===== config.mk =====
export PLATFORM = ihp-sg13g2
export DESIGN_NAME = press_classifier
export DESIGN_NICKNAME = d
export VERILOG_FILES = /design/src/rtl/press_classifier.sv
export SDC_FILE = /design/constraint.sdc
export NUM_CORES = 1
export LEC_CHECK = 0
export BUFFER_PORTS_ARGS = -buffer_cell sg13g2_buf_2
export CORE_AREA = 18 18 98 101
export DETAILED_ROUTE_END_ITERATION = 16
export DIE_AREA = 0 0 116 119
export GPL_ROUTABILITY_DRIVEN = 1
export PLACE_DENSITY = 0.86
export SETUP_SLACK_MARGIN = 0.15
export SKIP_LAST_GASP = 1
export SLEW_MARGIN = 0
export SYNTH_ARGS = -nofsm -noshare
export SYNTH_HDL_FRONTEND = slang
export SYNTH_SLANG_ARGS = --single-unit
export TNS_END_PERCENT = 20

===== constraint.sdc =====
create_clock -name clk -period 1.1 [get_ports clk]
set_clock_uncertainty 0.1 [all_clocks]
set_input_delay 0.11 -clock clk [delete_from_list [all_inputs] [get_ports clk]]
set_output_delay 0.11 -clock clk [all_outputs]
set_load 0.05 [all_outputs]

===== src/rtl/press_classifier.sv =====
// Classifies a debounced button level into short/long/auto-repeat single-cycle pulses.
// Optional macro PRESS_REPEAT_EN enables the auto-repeat counter in the HELD state.
module press_classifier #(
    parameter int CLK_FREQ  = 100000000,
    parameter int LONG_MS   = 1000,
    parameter int REPEAT_MS = 250
) (
    input  logic clk,
    input  logic reset,
    input  logic btn_level,
    output logic short_press,
    output logic long_press,
    output logic repeat_press,
    output logic held
);

    localparam int LONG_CYCLES   = (CLK_FREQ / 1000) * LONG_MS;
    localparam int REPEAT_CYCLES = (CLK_FREQ / 1000) * REPEAT_MS;
`ifdef PRESS_REPEAT_EN
    localparam int MAX_CYCLES = (LONG_CYCLES > REPEAT_CYCLES) ? LONG_CYCLES : REPEAT_CYCLES;
`else
    localparam int MAX_CYCLES = LONG_CYCLES;
`endif
    localparam int CNT_W = $clog2(MAX_CYCLES);
    localparam logic [CNT_W-1:0] LONG_LAST = CNT_W'(LONG_CYCLES - 1);

    generate
        if (LONG_CYCLES < 2 || REPEAT_CYCLES < 2) begin : g_bad_params
            $error("press_classifier: LONG_CYCLES and REPEAT_CYCLES must both be >= 2");
        end
    endgenerate

    typedef enum logic [1:0] {LOCKOUT, IDLE, PRESSED, HELD} state_t;

    state_t           state_reg, state_next;
    logic [CNT_W-1:0] hold_cnt_reg, hold_cnt_next;
    logic             short_reg, short_next;
    logic             long_reg, long_next;
    logic             held_reg, held_next;

`ifdef PRESS_REPEAT_EN
    localparam logic [CNT_W-1:0] REPEAT_LAST = CNT_W'(REPEAT_CYCLES - 1);
    logic             repeat_reg, repeat_next;
`endif

    always_comb begin
        state_next    = state_reg;
        hold_cnt_next = hold_cnt_reg;
        short_next    = 1'b0;
        long_next     = 1'b0;
`ifdef PRESS_REPEAT_EN
        repeat_next   = 1'b0;
`endif
        case (state_reg)
            // A level already high when we leave reset must be released first.
            LOCKOUT: begin
                hold_cnt_next = '0;
                if (!btn_level) state_next = IDLE;
            end
            IDLE: begin
                if (btn_level) begin
                    state_next    = PRESSED;
                    hold_cnt_next = CNT_W'(1);
                end
            end
            PRESSED: begin
                if (!btn_level) begin
                    short_next    = 1'b1;
                    state_next    = IDLE;
                    hold_cnt_next = '0;
                end else if (hold_cnt_reg == LONG_LAST) begin
                    long_next     = 1'b1;
                    state_next    = HELD;
                    hold_cnt_next = '0;
                end else begin
                    hold_cnt_next = hold_cnt_reg + CNT_W'(1);
                end
            end
            HELD: begin
                if (!btn_level) begin
                    state_next    = IDLE;
                    hold_cnt_next = '0;
                end else begin
`ifdef PRESS_REPEAT_EN
                    if (hold_cnt_reg == REPEAT_LAST) begin
                        repeat_next   = 1'b1;
                        hold_cnt_next = '0;
                    end else begin
                        hold_cnt_next = hold_cnt_reg + CNT_W'(1);
                    end
`else
                    hold_cnt_next = '0;
`endif
                end
            end
        endcase
        held_next = (state_next == PRESSED) || (state_next == HELD);
    end

    always_ff @(posedge clk) begin
        if (reset) begin
            state_reg    <= LOCKOUT;
            hold_cnt_reg <= '0;
            short_reg    <= 1'b0;
            long_reg     <= 1'b0;
            held_reg     <= 1'b0;
`ifdef PRESS_REPEAT_EN
            repeat_reg   <= 1'b0;
`endif
        end else begin
            state_reg    <= state_next;
            hold_cnt_reg <= hold_cnt_next;
            short_reg    <= short_next;
            long_reg     <= long_next;
            held_reg     <= held_next;
`ifdef PRESS_REPEAT_EN
            repeat_reg   <= repeat_next;
`endif
        end
    end

    assign short_press = short_reg;
    assign long_press  = long_reg;
    assign held        = held_reg;
`ifdef PRESS_REPEAT_EN
    assign repeat_press = repeat_reg;
`else
    assign repeat_press = 1'b0;
`endif

endmodule


===== ihp-sg13g2_excerpts/config.mk =====
# Excerpt of ihp-sg13g2/config.mk
# A value set with ?= is a default, which the design's own settings replace.
export DONT_USE_CELLS += \
sg13g2_lgcp_1 \
sg13g2_sighold \
sg13g2_slgcp_1 \
sg13g2_dfrbp_2
export IO_PLACER_V ?= Metal2
export IO_PLACER_H ?= Metal3
export CORE_MARGIN ?= 17.5
export PLACE_DENSITY ?= 0.65
export MIN_ROUTING_LAYER    ?= Metal2
export MAX_ROUTING_LAYER    ?= Metal5

===== ihp-sg13g2_excerpts/tech.lef =====
# Excerpt of ihp-sg13g2/lef/sg13g2_tech.lef
LAYER Metal1
  TYPE ROUTING ;
  DIRECTION HORIZONTAL ;
  PITCH 0.42 ;
  WIDTH 0.16 ;
END Metal1
LAYER Metal2
  TYPE ROUTING ;
  DIRECTION VERTICAL ;
  PITCH 0.48 ;
  WIDTH 0.20 ;
END Metal2
LAYER Metal3
  TYPE ROUTING ;
  DIRECTION HORIZONTAL ;
  PITCH 0.42 ;
  WIDTH 0.20 ;
END Metal3
LAYER Metal4
  TYPE ROUTING ;
  DIRECTION VERTICAL ;
  PITCH 0.48 ;
  WIDTH 0.20 ;
END Metal4
LAYER Metal5
  TYPE ROUTING ;
  DIRECTION HORIZONTAL ;
  PITCH 0.42 ;
  WIDTH 0.20 ;
END Metal5
# Excerpt of ihp-sg13g2/lef/sg13g2_stdcell.lef
SITE CoreSite
  CLASS CORE ;
  SIZE 0.48 BY 3.78 ;
END CoreSite

===== ihp-sg13g2_excerpts/setRC.tcl =====
# Excerpt of ihp-sg13g2/setRC.tcl
# Resistance in kohm and capacitance in pF, per um of wire. Final timing uses extracted values instead.
set_layer_rc -layer Metal2 -resistance 2.53519E-03 -capacitance 1.69121E-04
set_layer_rc -layer Metal3 -resistance 1.54329E-03 -capacitance 1.82832E-04
set_layer_rc -layer Metal4 -resistance 6.31424E-04 -capacitance 1.66454E-04
set_layer_rc -layer Metal5 -resistance 6.84051E-04 -capacitance 8.57431E-05
set_wire_rc -signal -resistance 2.07259E-03 -capacitance 1.73072E-04
set_wire_rc -clock -resistance 2.48603E-03 -capacitance 1.44812E-04

===== ihp-sg13g2_excerpts/cells.lib =====
/* Parts of the Liberty data used for synthesis and timing (excerpt, values as in the source). It
   holds, for a selection of cell families, the type with the most total area after synthesis of the
   first run. Some cells of the worst setup path after layout of the first run are included. Some of
   that path's arcs have their delay table, in full. Of an arc's conditions, only those that set its
   delay on the path are kept. The other tables are samples, cut to their first index points. Other
   cells, attributes and tables are omitted. */
/* ihp-sg13g2/lib/sg13g2_stdcell_typ_1p20V_25C.lib */
library (sg13g2_stdcell_typ_1p20V_25C) {
  delay_model : table_lookup;
  capacitive_load_unit (1,pf);
  leakage_power_unit : "1pW";
  time_unit : "1ns";
  voltage_unit : "1V";
  input_threshold_pct_fall : 50;
  input_threshold_pct_rise : 50;
  nom_temperature : 25;
  nom_voltage : 1.2;
  output_threshold_pct_fall : 50;
  output_threshold_pct_rise : 50;
  slew_lower_threshold_pct_fall : 20;
  slew_lower_threshold_pct_rise : 20;
  slew_upper_threshold_pct_fall : 80;
  slew_upper_threshold_pct_rise : 80;
  operating_conditions (sg13g2_stdcell_typ_1p20V_25C) {
    process : 1;
    temperature : 25;
    voltage : 1.2;
  }
  lu_table_template (TIMING_DELAY_7x7ds1) {
    variable_1 : input_net_transition;
    variable_2 : total_output_net_capacitance;
  }
  power_lut_template (passive_POWER_7x1ds1) {
    variable_1 : input_transition_time;
  }
  cell (sg13g2_a21oi_1) {
    area : 9.072;
    cell_leakage_power : 114.477;
    pin (Y) {
      direction : "output";
      function : "!((A1*A2)+B1)";
      max_capacitance : 0.3;
    }
    pin (A1) {
      direction : "input";
      capacitance : 0.00301392;
    }
    pin (A2) {
      direction : "input";
      capacitance : 0.00304949;
    }
    pin (B1) {
      direction : "input";
      capacitance : 0.00287829;
    }
  }
  cell (sg13g2_a22oi_1) {
    area : 10.8486;
    pin (Y) {
      direction : "output";
      function : "!((A1*A2)+(B1*B2))";
      max_capacitance : 0.3;
      timing () {
        related_pin : "A2";
        timing_sense : negative_unate;
        timing_type : combinational;
        when : "(A1 * B1)";
        cell_rise (TIMING_DELAY_7x7ds1) {
          index_1 ("0.0186, 0.0966, 0.174, 0.3294, 0.6408, 1.263, 2.5074");
          index_2 ("0.001, 0.0234, 0.039, 0.0648, 0.108, 0.18, 0.3");
          values ( \
            "0.0613914, 0.19217, 0.281642, 0.430346, 0.678371, 1.09188, 1.78201", \
            "0.0914372, 0.225951, 0.315976, 0.46448, 0.713476, 1.12657, 1.81727", \
            "0.110246, 0.254308, 0.345001, 0.493732, 0.742196, 1.15669, 1.84546", \
            "0.135567, 0.304329, 0.400462, 0.552075, 0.801306, 1.21529, 1.90483", \
            "0.166234, 0.383976, 0.495571, 0.660718, 0.918833, 1.33579, 2.02576", \
            "0.19977, 0.497113, 0.636707, 0.833165, 1.12242, 1.56313, 2.26241", \
            "0.24372, 0.647254, 0.836079, 1.09066, 1.4424, 1.95054, 2.70573" \
          );
        }
      }
    }
    pin (A1) {
      direction : "input";
      capacitance : 0.00310361;
    }
    pin (A2) {
      direction : "input";
      capacitance : 0.00309569;
    }
    pin (B1) {
      direction : "input";
      capacitance : 0.00303787;
    }
    pin (B2) {
      direction : "input";
      capacitance : 0.00301539;
    }
  }
  cell (sg13g2_buf_1) {
    area : 7.2576;
    pin (X) {
      direction : "output";
      function : "A";
      max_capacitance : 0.3;
      timing () {
        related_pin : "A";
        timing_sense : positive_unate;
        timing_type : combinational;
        cell_fall (TIMING_DELAY_7x7ds1) {
          index_1 ("0.0186, 0.0966, 0.174, 0.3294, 0.6408, 1.263, 2.5074");
          index_2 ("0.001, 0.0234, 0.039, 0.0648, 0.108, 0.18, 0.3");
          values ( \
            "0.0526983, 0.107891, 0.142774, 0.200168, 0.296146, 0.455843, 0.722237", \
            "0.0854813, 0.142136, 0.177085, 0.234525, 0.330515, 0.491617, 0.756459", \
            "0.105421, 0.163464, 0.198522, 0.256115, 0.352066, 0.511884, 0.778005", \
            "0.132725, 0.194589, 0.229552, 0.287209, 0.383192, 0.54323, 0.809102", \
            "0.16867, 0.237272, 0.27227, 0.32979, 0.425438, 0.585066, 0.851331", \
            "0.212305, 0.292907, 0.329177, 0.387075, 0.482603, 0.641712, 0.908017", \
            "0.262584, 0.362418, 0.402889, 0.463657, 0.559591, 0.719389, 0.985341" \
          );
        }
      }
    }
    pin (A) {
      direction : "input";
      capacitance : 0.00226339;
    }
  }
  cell (sg13g2_dfrbpq_1) {
    area : 48.9888;
    cell_leakage_power : 510.516;
    pin (Q) {
      direction : "output";
      function : "IQ";
      max_capacitance : 0.3;
    }
    pin (CLK) {
      direction : "input";
      capacitance : 0.00276968;
      internal_power () {
        rise_power (passive_POWER_7x1ds1) {
          index_1 ("0.0186, 0.0966");
          values ( \
            "0.0110468, 0.0106605" \
          );
        }
      }
    }
    pin (D) {
      direction : "input";
      capacitance : 0.00141962;
    }
    pin (RESET_B) {
      direction : "input";
      capacitance : 0.00508666;
    }
    ff (IQ,IQN) {
      clear : "RESET_B'";
      clocked_on : "CLK";
      next_state : "D";
    }
  }
  cell (sg13g2_nand4_1) {
    area : 10.8864;
    cell_leakage_power : 91.5718;
    pin (Y) {
      direction : "output";
      function : "!(A*B*C*D)";
      max_capacitance : 0.3;
    }
    pin (A) {
      direction : "input";
      capacitance : 0.00287103;
    }
    pin (B) {
      direction : "input";
      capacitance : 0.00301034;
    }
    pin (C) {
      direction : "input";
      capacitance : 0.00302907;
    }
    pin (D) {
      direction : "input";
      capacitance : 0.00299934;
    }
  }
  cell (sg13g2_nor2_1) {
    area : 7.2576;
    cell_leakage_power : 82.9235;
    pin (Y) {
      direction : "output";
      function : "!(A+B)";
      max_capacitance : 0.3;
    }
    pin (A) {
      direction : "input";
      capacitance : 0.00304068;
    }
    pin (B) {
      direction : "input";
      capacitance : 0.00291906;
    }
  }
  cell (sg13g2_nor3_1) {
    area : 9.072;
    pin (Y) {
      direction : "output";
      function : "!(A+B+C)";
      max_capacitance : 0.3;
      timing () {
        related_pin : "B";
        timing_sense : negative_unate;
        timing_type : combinational;
        cell_rise (TIMING_DELAY_7x7ds1) {
          index_1 ("0.0186, 0.0966, 0.174, 0.3294, 0.6408, 1.263, 2.5074");
          index_2 ("0.001, 0.0234, 0.039, 0.0648, 0.108, 0.18, 0.3");
          values ( \
            "0.0713288, 0.270165, 0.406929, 0.632144, 1.00944, 1.63824, 2.68612", \
            "0.0964829, 0.298894, 0.436026, 0.66196, 1.03993, 1.66866, 2.71678", \
            "0.112423, 0.325133, 0.462346, 0.688677, 1.06671, 1.69619, 2.74478", \
            "0.133441, 0.375226, 0.51581, 0.743072, 1.12124, 1.75103, 2.80035", \
            "0.161297, 0.45986, 0.614888, 0.851935, 1.23404, 1.86441, 2.91316", \
            "0.203621, 0.587076, 0.772111, 1.03961, 1.44614, 2.08793, 3.13766", \
            "0.268895, 0.768212, 1.00489, 1.33168, 1.80298, 2.50073, 3.58586" \
          );
        }
      }
    }
    pin (A) {
      direction : "input";
      capacitance : 0.00301098;
    }
    pin (B) {
      direction : "input";
      capacitance : 0.00302226;
    }
    pin (C) {
      direction : "input";
      capacitance : 0.00289876;
    }
  }
  cell (sg13g2_o21ai_1) {
    area : 9.072;
    cell_leakage_power : 126.64;
    pin (Y) {
      direction : "output";
      function : "!((A1+A2)*B1)";
      max_capacitance : 0.3;
    }
    pin (A1) {
      direction : "input";
      capacitance : 0.00337155;
    }
    pin (A2) {
      direction : "input";
      capacitance : 0.0033406;
    }
    pin (B1) {
      direction : "input";
      capacitance : 0.00320963;
    }
  }
}

Word-level counts from Yosys, hierarchy flattened
Cells that the tools add are included.

storage, ports and cells
  register bits = 32
  input bits = 3
  output and inout port bits = 4
  word-level logic and storage cells = 31

cells by class
  $add $sub $neg = 1
  eq/ne operators = 7
  muxes and demuxes = 11
  bitwise operators = 2
  reductions and logical operators = 5

operators by type and width
  kind                     number
  $mux W27                 3
  $pmux W27 S3             1
  $add A27 B1 Y27 const B  1
  $eq A27 B27 Y1 const B   1
  $eq A2 B2 Y1 const B     4
  $mux W2                  4
  $pmux W2 S3              1
  $reduce_or A2 Y1         2
  $reduce_or A3 Y1         1
  $eq A2 B1 Y1 const B     1
  $logic_not A2 Y1         1
  $mux W1                  2
  $ne A2 B2 Y1 const B     1
  $not A1 Y1               2
  $logic_or A1 B1 Y1       1

Longest topological paths before layout
Gate-level depths: netlist of the first run.

  word-level depth = 6
  gate-level depth with buffers = 7
  gate-level depth less buffers = 5

Least setup slack after synthesis of the first run
OpenSTA, ideal clock, no wires.

  path kind = reg2reg
  from = register held (netlist name)
  to = register hold_cnt_reg[17]
  library setup time = 0.127 ns
  arrival = 0.994 ns
  required time = 0.873 ns
  slack = -0.121 ns
  stages on the path, launching flop included = 7
  path buffers = 2
  clock period less this slack = 1.221 ns
  path through = dfrbpq_1 > nand3b_1 > buf_1 > nor2_2 > buf_2 > nand4_1 > o21ai_1

RTL lines
  item                  RTL line  RTL
  end signal, assigned  112       hold_cnt_reg <= hold_cnt_next;
  end, declared         36        logic [CNT_W-1:0] hold_cnt_reg, hold_cnt_next;

Final worst setup path of the first run
  from = register hold_cnt_reg[12]
  to = register hold_cnt_reg[20]

between the ends
  word-level cells in the longest chain between the ends = 4
  elaborated cells between the ends (all ways) = 5
  those cells by class = add/sub: 1; eq/ne: 1; mux: 3

RTL lines
  item                                               RTL line  RTL
  $add A27 B1 Y27 or $eq A27 B27 Y1 (tied branches)  76, 71
  $mux W27 *                                         71        end else if (hold_cnt_reg == LONG_LAST) begin
  $mux W27 *                                         67        if (!btn_level) begin
  $pmux W27 S3 *                                     54        case (state_reg)

Every way passes the cells marked *; elsewhere a longest branch is shown, timed or not.
A chain may end at the register's enable or synchronous reset.

The excerpt's cells in the synthesized netlist of the first run
cells by type
  library cell      number  area (um^2)
  dfrbpq_1          31      1518.7
  nand4_1           26      283.0
  a21oi_1           18      163.3
  nor2_1            17      123.4
  o21ai_1           13      117.9
  a22oi_1           9       97.6
  nor3_1            7       63.5
  buf_1             7       50.8
  other types (26)  99      961.6
  total             227     3379.9

Cell delays on the worst setup path of the routed design of the first run
With extracted wires. A load is pins plus wire; the timer also models wire resistance, so a delay can differ from the table's value at that load.

launch
  path kind = reg2reg
  clock arrival at the launching flip-flop = 0.2204 ns

arc by arc
  library cell  arc       edge in and out  input wire delay (ns)  slew at the input (ns)  load capacitance (pF)  arc delay (ns)
  dfrbpq_1      CLK to Q  rise to rise     0.0000                 0.0367                  0.0227                 0.2280
  nand4_1       A to Y    rise to fall     0.0005                 0.0987                  0.0131                 0.1849
  buf_1         A to X    fall to fall     0.0001                 0.1782                  0.0069                 0.1215
  nor3_1        B to Y    fall to rise     0.0001                 0.0356                  0.0055                 0.1166
  buf_2         A to X    rise to rise     0.0000                 0.1208                  0.0181                 0.1278
  and2_2        B to X    rise to rise     0.0002                 0.0500                  0.0162                 0.1258
  nand3_1       C to Y    rise to fall     0.0002                 0.0497                  0.0046                 0.0895
  a22oi_1       A2 to Y   fall to rise     0.0000                 0.0745                  0.0048                 0.1056

at the end point
  arrival = 1.3213 ns
  required time = 1.0925 ns
  slack = -0.2288 ns

==> flow_metrics.py, run 1 <==
metrics = {
    "global_routing": {
        "antenna_found_initial": 0,
        "grt_pass1_wl_um": 10940,
        "overflow": 0,
        "grt_pass1_vias": 1981,
        "grt_max_degree": 9,
        "grt_usage": 0.07041,
    },
    "die": {
        "ios": 7,
        "initial_core_util": 0.5344,
        "dieArea_um2": 13800,
        "nWellTaps": 0,
        "die_h_um": 119,
        "die_w_um": 116,
        "rows": 21,
        "core-area_um2": 6325,
    },
    "layout": {
        "fin_nets": 355,
        "diodes": 0,
        "stdcell_area_um2": 4621,
        "largest_reg_flops": 27,
        "area_delta_synth_final_pct": 36.72,
        "drive_gt1_frac": 0.1569,
    },
    "logic_synthesis": {
        "ys_ff_latch": 31,
        "synth_cells": 227,
        "synthTopCellsByArea": "dfrbpq_1 (45%), nand4_1 (8.4%), a21oi_1 (4.8%)",
        "yosysTopAreaCell": "dfrbpq_1",
        "synth_cell_types": 34,
        "ys_warn_count": 1,
        "synth.avg_cell_area_um2": 14.89,
        "synth-seq-area-share": 0.4493,
        "synth_top_area_share": 0.4493,
        "syn_area_um2": 3380,
    },
    "critical_path": {
        "critPathArrivalTime_ps": 1320,
        "start_kind": "flip-flop",
        "cp_cell_sequence": "nand4_1 > buf_1 > nor3_1 > buf_2 > and2_2 > nand3_1 > a22oi_1",
        "cp_max_fo": 5,
        "worstSetupEndpointType": "flip-flop",
        "cpLargestDelayFamily": "simple AND/OR/NAND/NOR gates",
        "slowest_delay_ps": 230,
        "cp_num_buf_inv": 2,
        "cpMaxStageDelayCell": "dfrbpq_1",
        "crit_type": "reg -> reg",
        "worstPathRequired_ps": 1090,
    },
    "routing": {
        "via_count": 2091,
        "viasPerCell": 5.857,
        "ant_nets": 0,
        "dr.pass1.iters": 4,
        "wl_um": 7014,
        "drc": 0,
        "drt_iter0_drc": 165,
        "wl_per_cell_um": 19.65,
    },
    "cts": {
        "cts_buffer_depth": 2,
        "h-tree-depth": 3,
        "clk_latency_ps": 230,
        "cts-buffers-inserted": 9,
        "clkTransAtPathRegs_ps": 40,
        "ctsRootBufferMaster": "buf_4",
        "cts_tree": "built",
        "cts.sink_count": 31,
    },
    "placed_design": {
        "routabilityCongestion": 0.4633,
        "port_buffers": 5,
        "placed_cell_area_um2": 4121,
        "hpwl_um": 4711,
    },
    "sta": {
        "max_freq_mhz": 752.6,
        "holdWs_ps": 74.78,
        "drv_fanout": 0,
        "grt_setup_unrepaired": "yes",
        "slew_headroom": 0.9215,
        "layout_worst_path_cycle_share": 1.208,
        "fin_ws_ps": -228.8,
        "min_period_ps": 1329,
        "drv_slew": 0,
        "setup_viol": 24,
        "worstMarginPinSlew_ps": 196.8,
        "final-hold-violation-count": 0,
    },
    "min_path": {
        "min_path_type": "in -> reg",
    },
    "run_status": {
        "status": "finished, violations left",
        "violations": "setup timing",
    },
    "run": {
        "cap_violations": 0,
    },
    "power_and_ir_drop": {
        "leakagePower_nw": 135.5,
        "peakVddDrop_uv": 3502,
        "p_per_area_nw_per_um2": 499.7,
    },
}
[logic make-up (layout without fill, tap and decap cells)]
kind of cell,Yosys count,in the layout,share of synthesized area
XOR/XNOR,1,1,0.004295
AO/OA/AOI/OAI,45,45,0.1320
buffers and inverters,32,132,0.07193
flip-flops,31,31,0.4493
other,2,32,0.004295
AND/OR/NAND/NOR,116,116,0.3382
[through the flow]
step	worst slack [ps]	power (mW)	setup TNS (ps)	utilization	cells
finish	-228.8	2.309	-3364	0.7306	357
global route	-289.8	2.392	-5261	0.7306	357
CTS	-137.6	2.320	-2053	0.7129	351
detailed placement	-195.3	1.659	-2872	0.6515	322
global placement	-150.1	1.657	-2108	0.6515	322
floorplan	-76.09	1.630	-803.2	-	257
[worst reg2reg max path, delay by kind of cell, from the launching register on]
kind,cells,stage delay (ps)
AO/OA/AOI/OAI,1,110
flip-flops,1,230
AND/OR/NAND/NOR,4,530
buffers and inverters,2,250
[synthesized netlist by cell type]
| library cell | n |
|---|---|
| tiehi | 1 |
| nor2_1 | 17 |
| and3_1 | 5 |
| nor3_2 | 2 |
| dfrbpq_1 | 31 |
| nor4_1 | 5 |
| nand3_1 | 16 |
| nor2b_1 | 4 |
| xnor2_1 | 1 |
| buf_4 | 3 |
| and4_1 | 2 |
| nor4_2 | 1 |
| or4_1 | 1 |
| nor3_1 | 7 |
| and4_2 | 1 |
| buf_1 | 7 |
| nand3b_1 | 5 |
| a21o_1 | 3 |
| nand2_1 | 14 |
| a21oi_2 | 1 |
| a22oi_1 | 9 |
| o21ai_1 | 13 |
| and2_1 | 3 |
| tielo | 1 |
| nand4_1 | 26 |
| nand2b_1 | 4 |
| nor2_2 | 1 |
| buf_8 | 1 |
| or2_1 | 1 |
| inv_1 | 18 |
| buf_2 | 3 |
| a221oi_1 | 1 |
| a21oi_1 | 18 |
| and2_2 | 1 |
[cell usage in the layout, fill, tap and decap left out]
cell type      instances
a221oi_1               1
nor2_1                17
dfrbpq_1              23
tiehi                 31
nor3_2                 2
and2_2                 2
nor3_1                 7
dlygate4sd3_1          3
or2_1                  1
dfrbpq_2               8
nand3_1               16
nor2b_1                4
and2_1                 2
and3_1                 5
nand2_2                1
nor4_2                 2
nor4_1                 4
and4_1                 2
o21ai_1               13
buf_16                 1
tielo                  1
nand4_1               26
or4_1                  1
buf_1                 73
nor2_2                 1
buf_8                  8
xnor2_1                1
nand2b_1               4
a21oi_1               17
a21oi_2                2
inv_1                 19
a21o_1                 3
buf_2                 17
nand3b_1               5
a22oi_1                9
and4_2                 1
nand2_1               13
buf_4                 11
[area by class of cell]
type                            instances  area, um^2
Inverter                               18       97.98
Sequential cell                        31        1533
Clock inverter                          1       5.443
Clock buffer                           15       174.2
Timing Repair Buffer                   98       952.6
Fill cell                             278        1704
Tie cell                               32       232.2
Multi-Input combinational cell        162        1626
[path summary, 6_finish.rpt]
check / startpoint / slack (ps) / endpoint / cells after the start
max: hold_cnt_reg[12]$_SDFFE_PP0P_ / -230 / hold_cnt_reg[20]$_SDFFE_PP0P_ / 7
min: reset / 70 / hold_cnt_reg[19]$_SDFFE_PP0P_ / 3
max reg2reg: hold_cnt_reg[12]$_SDFFE_PP0P_ / -230 / hold_cnt_reg[20]$_SDFFE_PP0P_ / 7
min reg2reg: state_reg[0]$_SDFF_PP0_ / 210 / short_press$_SDFF_PP0_ / 1
[per-layer routing]
metal / GRT usage / routed length [um]
Metal2: 0.1932 / 3824
Metal3: 0.1009 / 2774
Metal4: 0.001405 / 415
Metal5: 0 / 0
[timing repair]
item,CTS,global route
setup endpoints to repair,28,29
resized for setup,10,8
pin swaps,13,14
gates cloned,0,0
setup buffers,10,6
endpoints found under the hold margin,3,0
hold buffers,3,0
[power by group]
part	switching, mW	internal (mW)	total (mW)
logic	0.0665	0.0381	0.105
clock network	0.291	0.363	0.653
registers	0.00740	1.54	1.55
Note: power is estimated with default switching activity, not from simulation.
==> run 2, diff against run 1 <==
--- a/config.mk
+++ b/config.mk
@@ -6,11 +6,12 @@
 export NUM_CORES = 1
 export LEC_CHECK = 0
 export BUFFER_PORTS_ARGS = -buffer_cell sg13g2_buf_2
-export CORE_AREA = 18 18 98 101
+export CORE_AREA = 30 30 123 126
 export DETAILED_ROUTE_END_ITERATION = 16
-export DIE_AREA = 0 0 116 119
+export DIE_AREA = 0 0 153 156
 export GPL_ROUTABILITY_DRIVEN = 1
-export PLACE_DENSITY = 0.86
+export PLACE_DENSITY = 0.69
+export REMOVE_ABC_BUFFERS = 1
 export SETUP_SLACK_MARGIN = 0.15
 export SKIP_LAST_GASP = 1
 export SLEW_MARGIN = 0
==> flow_metrics.py, run 2 (synthesis results as in run 1) <==
metrics = {
    "sta": {
        "drv_slew": 0,
        "min_period_ps": 1285,
        "slew_headroom": 0.9093,
        "final-hold-violation-count": 0,
        "max_freq_mhz": 778.1,
        "setup_viol": 21,
        "grt_setup_unrepaired": "yes",
        "fin_ws_ps": -185.2,
        "layout_worst_path_cycle_share": 1.168,
        "drv_fanout": 0,
        "worstMarginPinSlew_ps": 227.3,
    },
    "min_path": {
        "hp-start": "btn_level",
        "min_path_type": "in -> reg",
    },
    "critical_path": {
        "cp_max_fo": 8,
        "startpoint": "hold_cnt_reg[9]$_SDFFE_PP0P_",
        "rrSetupSlack_ps": -190,
        "worstPathRequired_ps": 1100,
        "crit_type": "reg -> reg",
        "reg2reg_from": "hold_cnt_reg[9]$_SDFFE_PP0P_",
        "critPathArrivalTime_ps": 1290,
        "start_kind": "flip-flop",
        "worstSetupEndpointType": "flip-flop",
    },
    "die": {
        "die_w_um": 153,
        "nWellTaps": 0,
        "core-area_um2": 8754,
        "rows": 25,
        "ios": 7,
        "dieArea_um2": 23870,
        "die_h_um": 156,
        "initial_core_util": 0.3861,
    },
    "global_routing": {
        "grt_pass1_wl_um": 10930,
        "antenna_found_initial": 0,
        "overflow": 0,
        "grt_max_degree": 9,
        "grt_usage": 0.04003,
        "grt_pass1_vias": 1956,
    },
    "cts": {
        "ctsRootBufferMaster": "buf_4",
        "clkTransAtPathRegs_ps": 40,
        "cts.sink_count": 31,
        "cts_buffer_depth": 2,
        "h-tree-depth": 3,
        "postCtsHoldBufs": 0,
        "cts-buffers-inserted": 9,
        "cts_tree": "built",
        "clk_latency_ps": 230,
    },
    "layout": {
        "utilization": 0.5212,
        "multi_input_area_um2": 1635,
        "largest_reg_flops": 27,
        "mostFrequentLayoutCell": "buf_1",
        "mostFrequentLayoutCells": "buf_1 (73), tiehi (31), nand4_1 (26)",
        "diodes": 0,
        "seq_area_um2": 1539,
        "fin_nets": 358,
        "stdcell_area_um2": 4563,
        "area_delta_synth_final_pct": 35.00,
        "drive_gt1_frac": 0.1695,
        "fillers": 511,
    },
    "routing": {
        "via_count": 1979,
        "drc": 0,
        "drt_iter0_drc": 132,
        "metal2_length_um": 3602,
        "dr.pass1.iters": 4,
        "ant_nets": 0,
        "wl_metal4_um": 284,
        "wl_um": 6481,
        "wl_metal3_um": 2593,
        "wl_per_cell_um": 18.31,
        "viasPerCell": 5.590,
    },
    "placed_design": {
        "port_buffers": 5,
        "placed_cell_area_um2": 4188,
        "routabilityCongestion": 0.4669,
        "hpwl_um": 4943,
    },
    "run_status": {
        "violations": "setup timing",
        "status": "finished, violations left",
    },
    "power_and_ir_drop": {
        "leakagePower_nw": 282.3,
        "p_per_area_nw_per_um2": 488.0,
        "peakVddDrop_uv": 5383,
    },
    "run": {
        "cap_violations": 0,
    },
}
run 2: cell types whose count changed in the layout (fill, tap and decap cells not counted), moves of 2 or more:
| cell | previous run | this run |
|---|---|---|
| dlygate4sd3_1 | 3 | 0 |
| dfrbpq_1 | 23 | 20 |
| dfrbpq_2 | 8 | 11 |
| buf_8 | 8 | 6 |
run 2: metrics by stage:
stage	power (mW)	setup TNS [ps]	setup slack, ps	std cells	hold WS (ps)
4_1_cts	2.241	-2789	-179.3	352	39.81
3_3_place_gp	1.661	-2709	-181.2	332	194.4
3_5_place_dp	1.662	-3327	-218.6	332	196.3
2_1_floorplan	1.617	-11430	-609.8	243	62.72
6_report	2.227	-2599	-185.2	354	50.10
5_1_grt	2.306	-4621	-247.2	354	51.00
run 2: where the power goes:
part,internal (mW),switching (mW)
combinational,0.0334,0.0651
clock,0.301,0.275
sequential,1.54,0.00683
total,1.88,0.347
run 2: worst paths after layout:
| path | to | cells past startpoint |
|---|---|---|
| worst max-delay path | hold_cnt_reg[24]$_SDFFE_PP0P_ | 7 |
| worst min-delay path | hold_cnt_reg[0]$_SDFFE_PP0P_ | 3 |
| worst max register to register | hold_cnt_reg[24]$_SDFFE_PP0P_ | 7 |
| worst min register to register | short_press$_SDFF_PP0_ | 1 |
run 2: final cells by class:
cell class	count	share of cell area
tie cells	32	0.05089
repair buffers	101	0.2024
inverters	18	0.02147
multi-input cells	162	0.3583
clock inverters	1	0.001193
flip-flops and latches	31	0.3372
clock buffers	9	0.02863
run 2: worst max-delay path, stage by stage (launching register included):
cell and delay (ps):
dfrbpq_2 190, or4_1 210, nor4_2 120, nand4_1 190, buf_4 150, buf_8 80, nand4_1 40, nand3_1 80
run 2: what timing repair did:
item                                   in CTS  in global routing
setup endpoints to repair                  28                 30
setup buffers                              10                  2
resized for setup                           8                 16
endpoints found under the hold margin       0                  0
pin swaps                                   9                 16
run 2: metal layers:
metal / vias to the layer above / part of all wire / track usage
Metal3: 56 / 0.40 / 0.06024
Metal1: 1075 / - / -
Metal4: 0 / 0.044 / 0.0005770
Metal2: 848 / 0.56 / 0.1050
Metal5: - / 0 / 0
==> run 3, diff against run 2 <==
--- a/config.mk
+++ b/config.mk
@@ -13,7 +13,6 @@
 export PLACE_DENSITY = 0.69
 export REMOVE_ABC_BUFFERS = 1
 export SETUP_SLACK_MARGIN = 0.15
-export SKIP_LAST_GASP = 1
 export SLEW_MARGIN = 0
 export SYNTH_ARGS = -nofsm -noshare
 export SYNTH_HDL_FRONTEND = slang
==> flow_metrics.py, run 3 (synthesis results as in run 1) <==
metrics = {
    "power_and_ir_drop": {
        "switchingPower_uw": 349.1,
        "power_frac_comb": 0.047,
        "total_power_mw": 2.233,
        "p_int_mw": 1.884,
        "pwr-share-seq": 0.695,
        "p_per_area_nw_per_um2": 480.0,
        "leakagePower_nw": 278.6,
        "netSwitchingFraction": 0.1563,
        "clockPowerShare": 0.258,
        "peakVddDrop_uv": 7309,
    },
    "routing": {
        "viasPerCell": 5.579,
        "wl_per_cell_um": 19.07,
        "via_count": 1986,
        "wl_um": 6788,
        "wl_metal3_um": 2552,
        "wl_metal4_um": 250,
        "drt_iter0_drc": 125,
        "ant_nets": 0,
        "metal2_length_um": 3960,
        "drc": 0,
        "dr.pass1.iters": 4,
    },
    "critical_path": {
        "reg2reg_from": "hold_cnt_reg[9]$_SDFFE_PP0P_",
        "rrSetupSlack_ps": -220,
        "crit_type": "reg -> reg",
        "start_kind": "flip-flop",
        "cpMaxStageDelayCell": "or4_1",
        "cp_num_buf_inv": 2,
        "crit-reg2reg-capture": "hold_cnt_reg[24]$_SDFFE_PP0P_",
        "r2r_cells": 7,
        "slowest_delay_ps": 210,
        "cp_cell_sequence": "or4_1 > nor4_2 > nand4_1 > buf_4 > buf_8 > nand4_1 > nand3_1",
        "worstSetupEndpointType": "flip-flop",
        "cpLargestDelayFamily": "simple AND/OR/NAND/NOR gates",
        "cp_max_fo": 8,
        "crit_top_cell": "nand4_1",
        "critPathArrivalTime_ps": 1320,
        "worstPathRequired_ps": 1100,
    },
    "layout": {
        "fillers": 504,
        "largest_reg_flops": 27,
        "diodes": 0,
        "mostFrequentLayoutCell": "buf_1",
        "area_delta_synth_final_pct": 37.63,
        "drive_gt1_frac": 0.2135,
        "fin_nets": 360,
        "mostFrequentLayoutCells": "buf_1 (68), tiehi (31), nand4_1 (26)",
        "utilization": 0.5314,
    },
    "sta": {
        "final-hold-violation-count": 0,
        "drv_fanout": 0,
        "fin_setup_tns_ps": -2997,
        "min_period_ps": 1319,
        "layout_worst_path_cycle_share": 1.199,
        "max_freq_mhz": 758.3,
        "setup_viol": 21,
        "grt_setup_unrepaired": "yes",
        "fin_ws_ps": -218.7,
        "drv_slew": 0,
        "holdWs_ps": 55.92,
        "worstMarginPinSlew_ps": 178.1,
        "slew_headroom": 0.9290,
    },
    "cts": {
        "clk_latency_ps": 230,
        "clkTransAtPathRegs_ps": 40,
        "cts.sink_count": 31,
        "cts_tree": "built",
        "cts-buffers-inserted": 9,
        "cts_buffer_depth": 2,
        "postCtsHoldBufs": 0,
        "ctsRootBufferMaster": "buf_4",
        "h-tree-depth": 3,
    },
    "global_routing": {
        "grt_usage": 0.04045,
        "antenna_found_initial": 0,
        "grt_max_degree": 9,
        "grt_pass1_wl_um": 11070,
        "grt_pass1_vias": 1973,
        "overflow": 0,
    },
    "run_status": {
        "violations": "setup timing",
        "status": "finished, violations left",
    },
    "die": {
        "dieArea_um2": 23870,
        "initial_core_util": 0.3861,
        "die_h_um": 156,
        "ios": 7,
        "core-area_um2": 8754,
        "die_w_um": 153,
        "nWellTaps": 0,
        "rows": 25,
    },
    "min_path": {
        "hp-start": "btn_level",
        "whs_endpoint": "hold_cnt_reg[0]$_SDFFE_PP0P_",
        "whs_path_depth": 3,
        "min_path_type": "in -> reg",
    },
    "run": {
        "cap_violations": 0,
    },
    "placed_design": {
        "place_worst_setup_slack_ps": -218.6,
        "hpwl_um": 4943,
        "port_buffers": 5,
        "routabilityCongestion": 0.4669,
    },
}
==> run 3: changes by cell type in the layout (fill, tap and decap cells not counted), moves of 2 or more <==
cell / change
nor2b_2: +3
nor2b_1: -3
dfrbpq_2: -2
buf_1: -5
buf_2: +5
dfrbpq_1: +2
==> run 3: tightest hold or removal path, stage by stage <==
cell	delay (ps)
buf_2	80
o21ai_1	90
a21oi_1	60
==> run 3: power groups by stage <==
stage | Combinational, mW | Clock, mW | Sequential (mW)
CTS | 0.101 | 0.594 | 1.55
detailed placement | 0.0957 | 0 | 1.57
finish | 0.104 | 0.576 | 1.55
floorplan | 0.0481 | 0 | 1.57
global placement | 0.0947 | 0 | 1.57
global route | 0.117 | 0.643 | 1.55
==> run 3: metal layers <==
metal | vias up | GRT usage | share of wire
Metal5 | - | 0 | 0.0037
Metal4 | 2 | 0.0005770 | 0.037
Metal3 | 38 | 0.06082 | 0.38
Metal2 | 868 | 0.1062 | 0.58
Metal1 | 1078 | - | -
==> run 3: worst max-delay path by stage <==
stage                                        startpoint  slack (ps)                             to  depth (start not counted)
final                      hold_cnt_reg[9]$_SDFFE_PP0P_        -220  hold_cnt_reg[24]$_SDFFE_PP0P_                          7
after global routing       hold_cnt_reg[9]$_SDFFE_PP0P_        -270  hold_cnt_reg[14]$_SDFFE_PP0P_                          7
after CTS                  hold_cnt_reg[9]$_SDFFE_PP0P_        -170  hold_cnt_reg[24]$_SDFFE_PP0P_                          7
after detailed placement  hold_cnt_reg[10]$_SDFFE_PP0P_        -220  hold_cnt_reg[24]$_SDFFE_PP0P_                          7
after global placement     hold_cnt_reg[2]$_SDFFE_PP0P_        -180  hold_cnt_reg[25]$_SDFFE_PP0P_                          6
after floorplan                         held$_SDFF_PP0_        -610  hold_cnt_reg[13]$_SDFFE_PP0P_                          4
==> run 3: per-stage QoR <==
stage,cell area [um^2],cells
floorplan,3453,243
global placement,4188,332
detailed placement,4188,332
CTS,4505,352
global route,4652,356
finish,4652,356
==> run 3: repair_timing <==
action                     CTS  global route
setup endpoints to repair   28            30
pin swaps                   26            15
gates resized for setup     27            16
setup buffers               10             4
==> run 3: cell type report <==
cell class	count	area (um^2)	area share
inverters	18	97.98	0.02106
clock inverters	1	5.443	0.001170
flip-flops and latches	31	1535	0.3300
tie cells	32	232.2	0.04992
repair buffers	103	970.7	0.2087
multi-input cells	162	1680	0.3612
clock buffers	9	130.6	0.02808
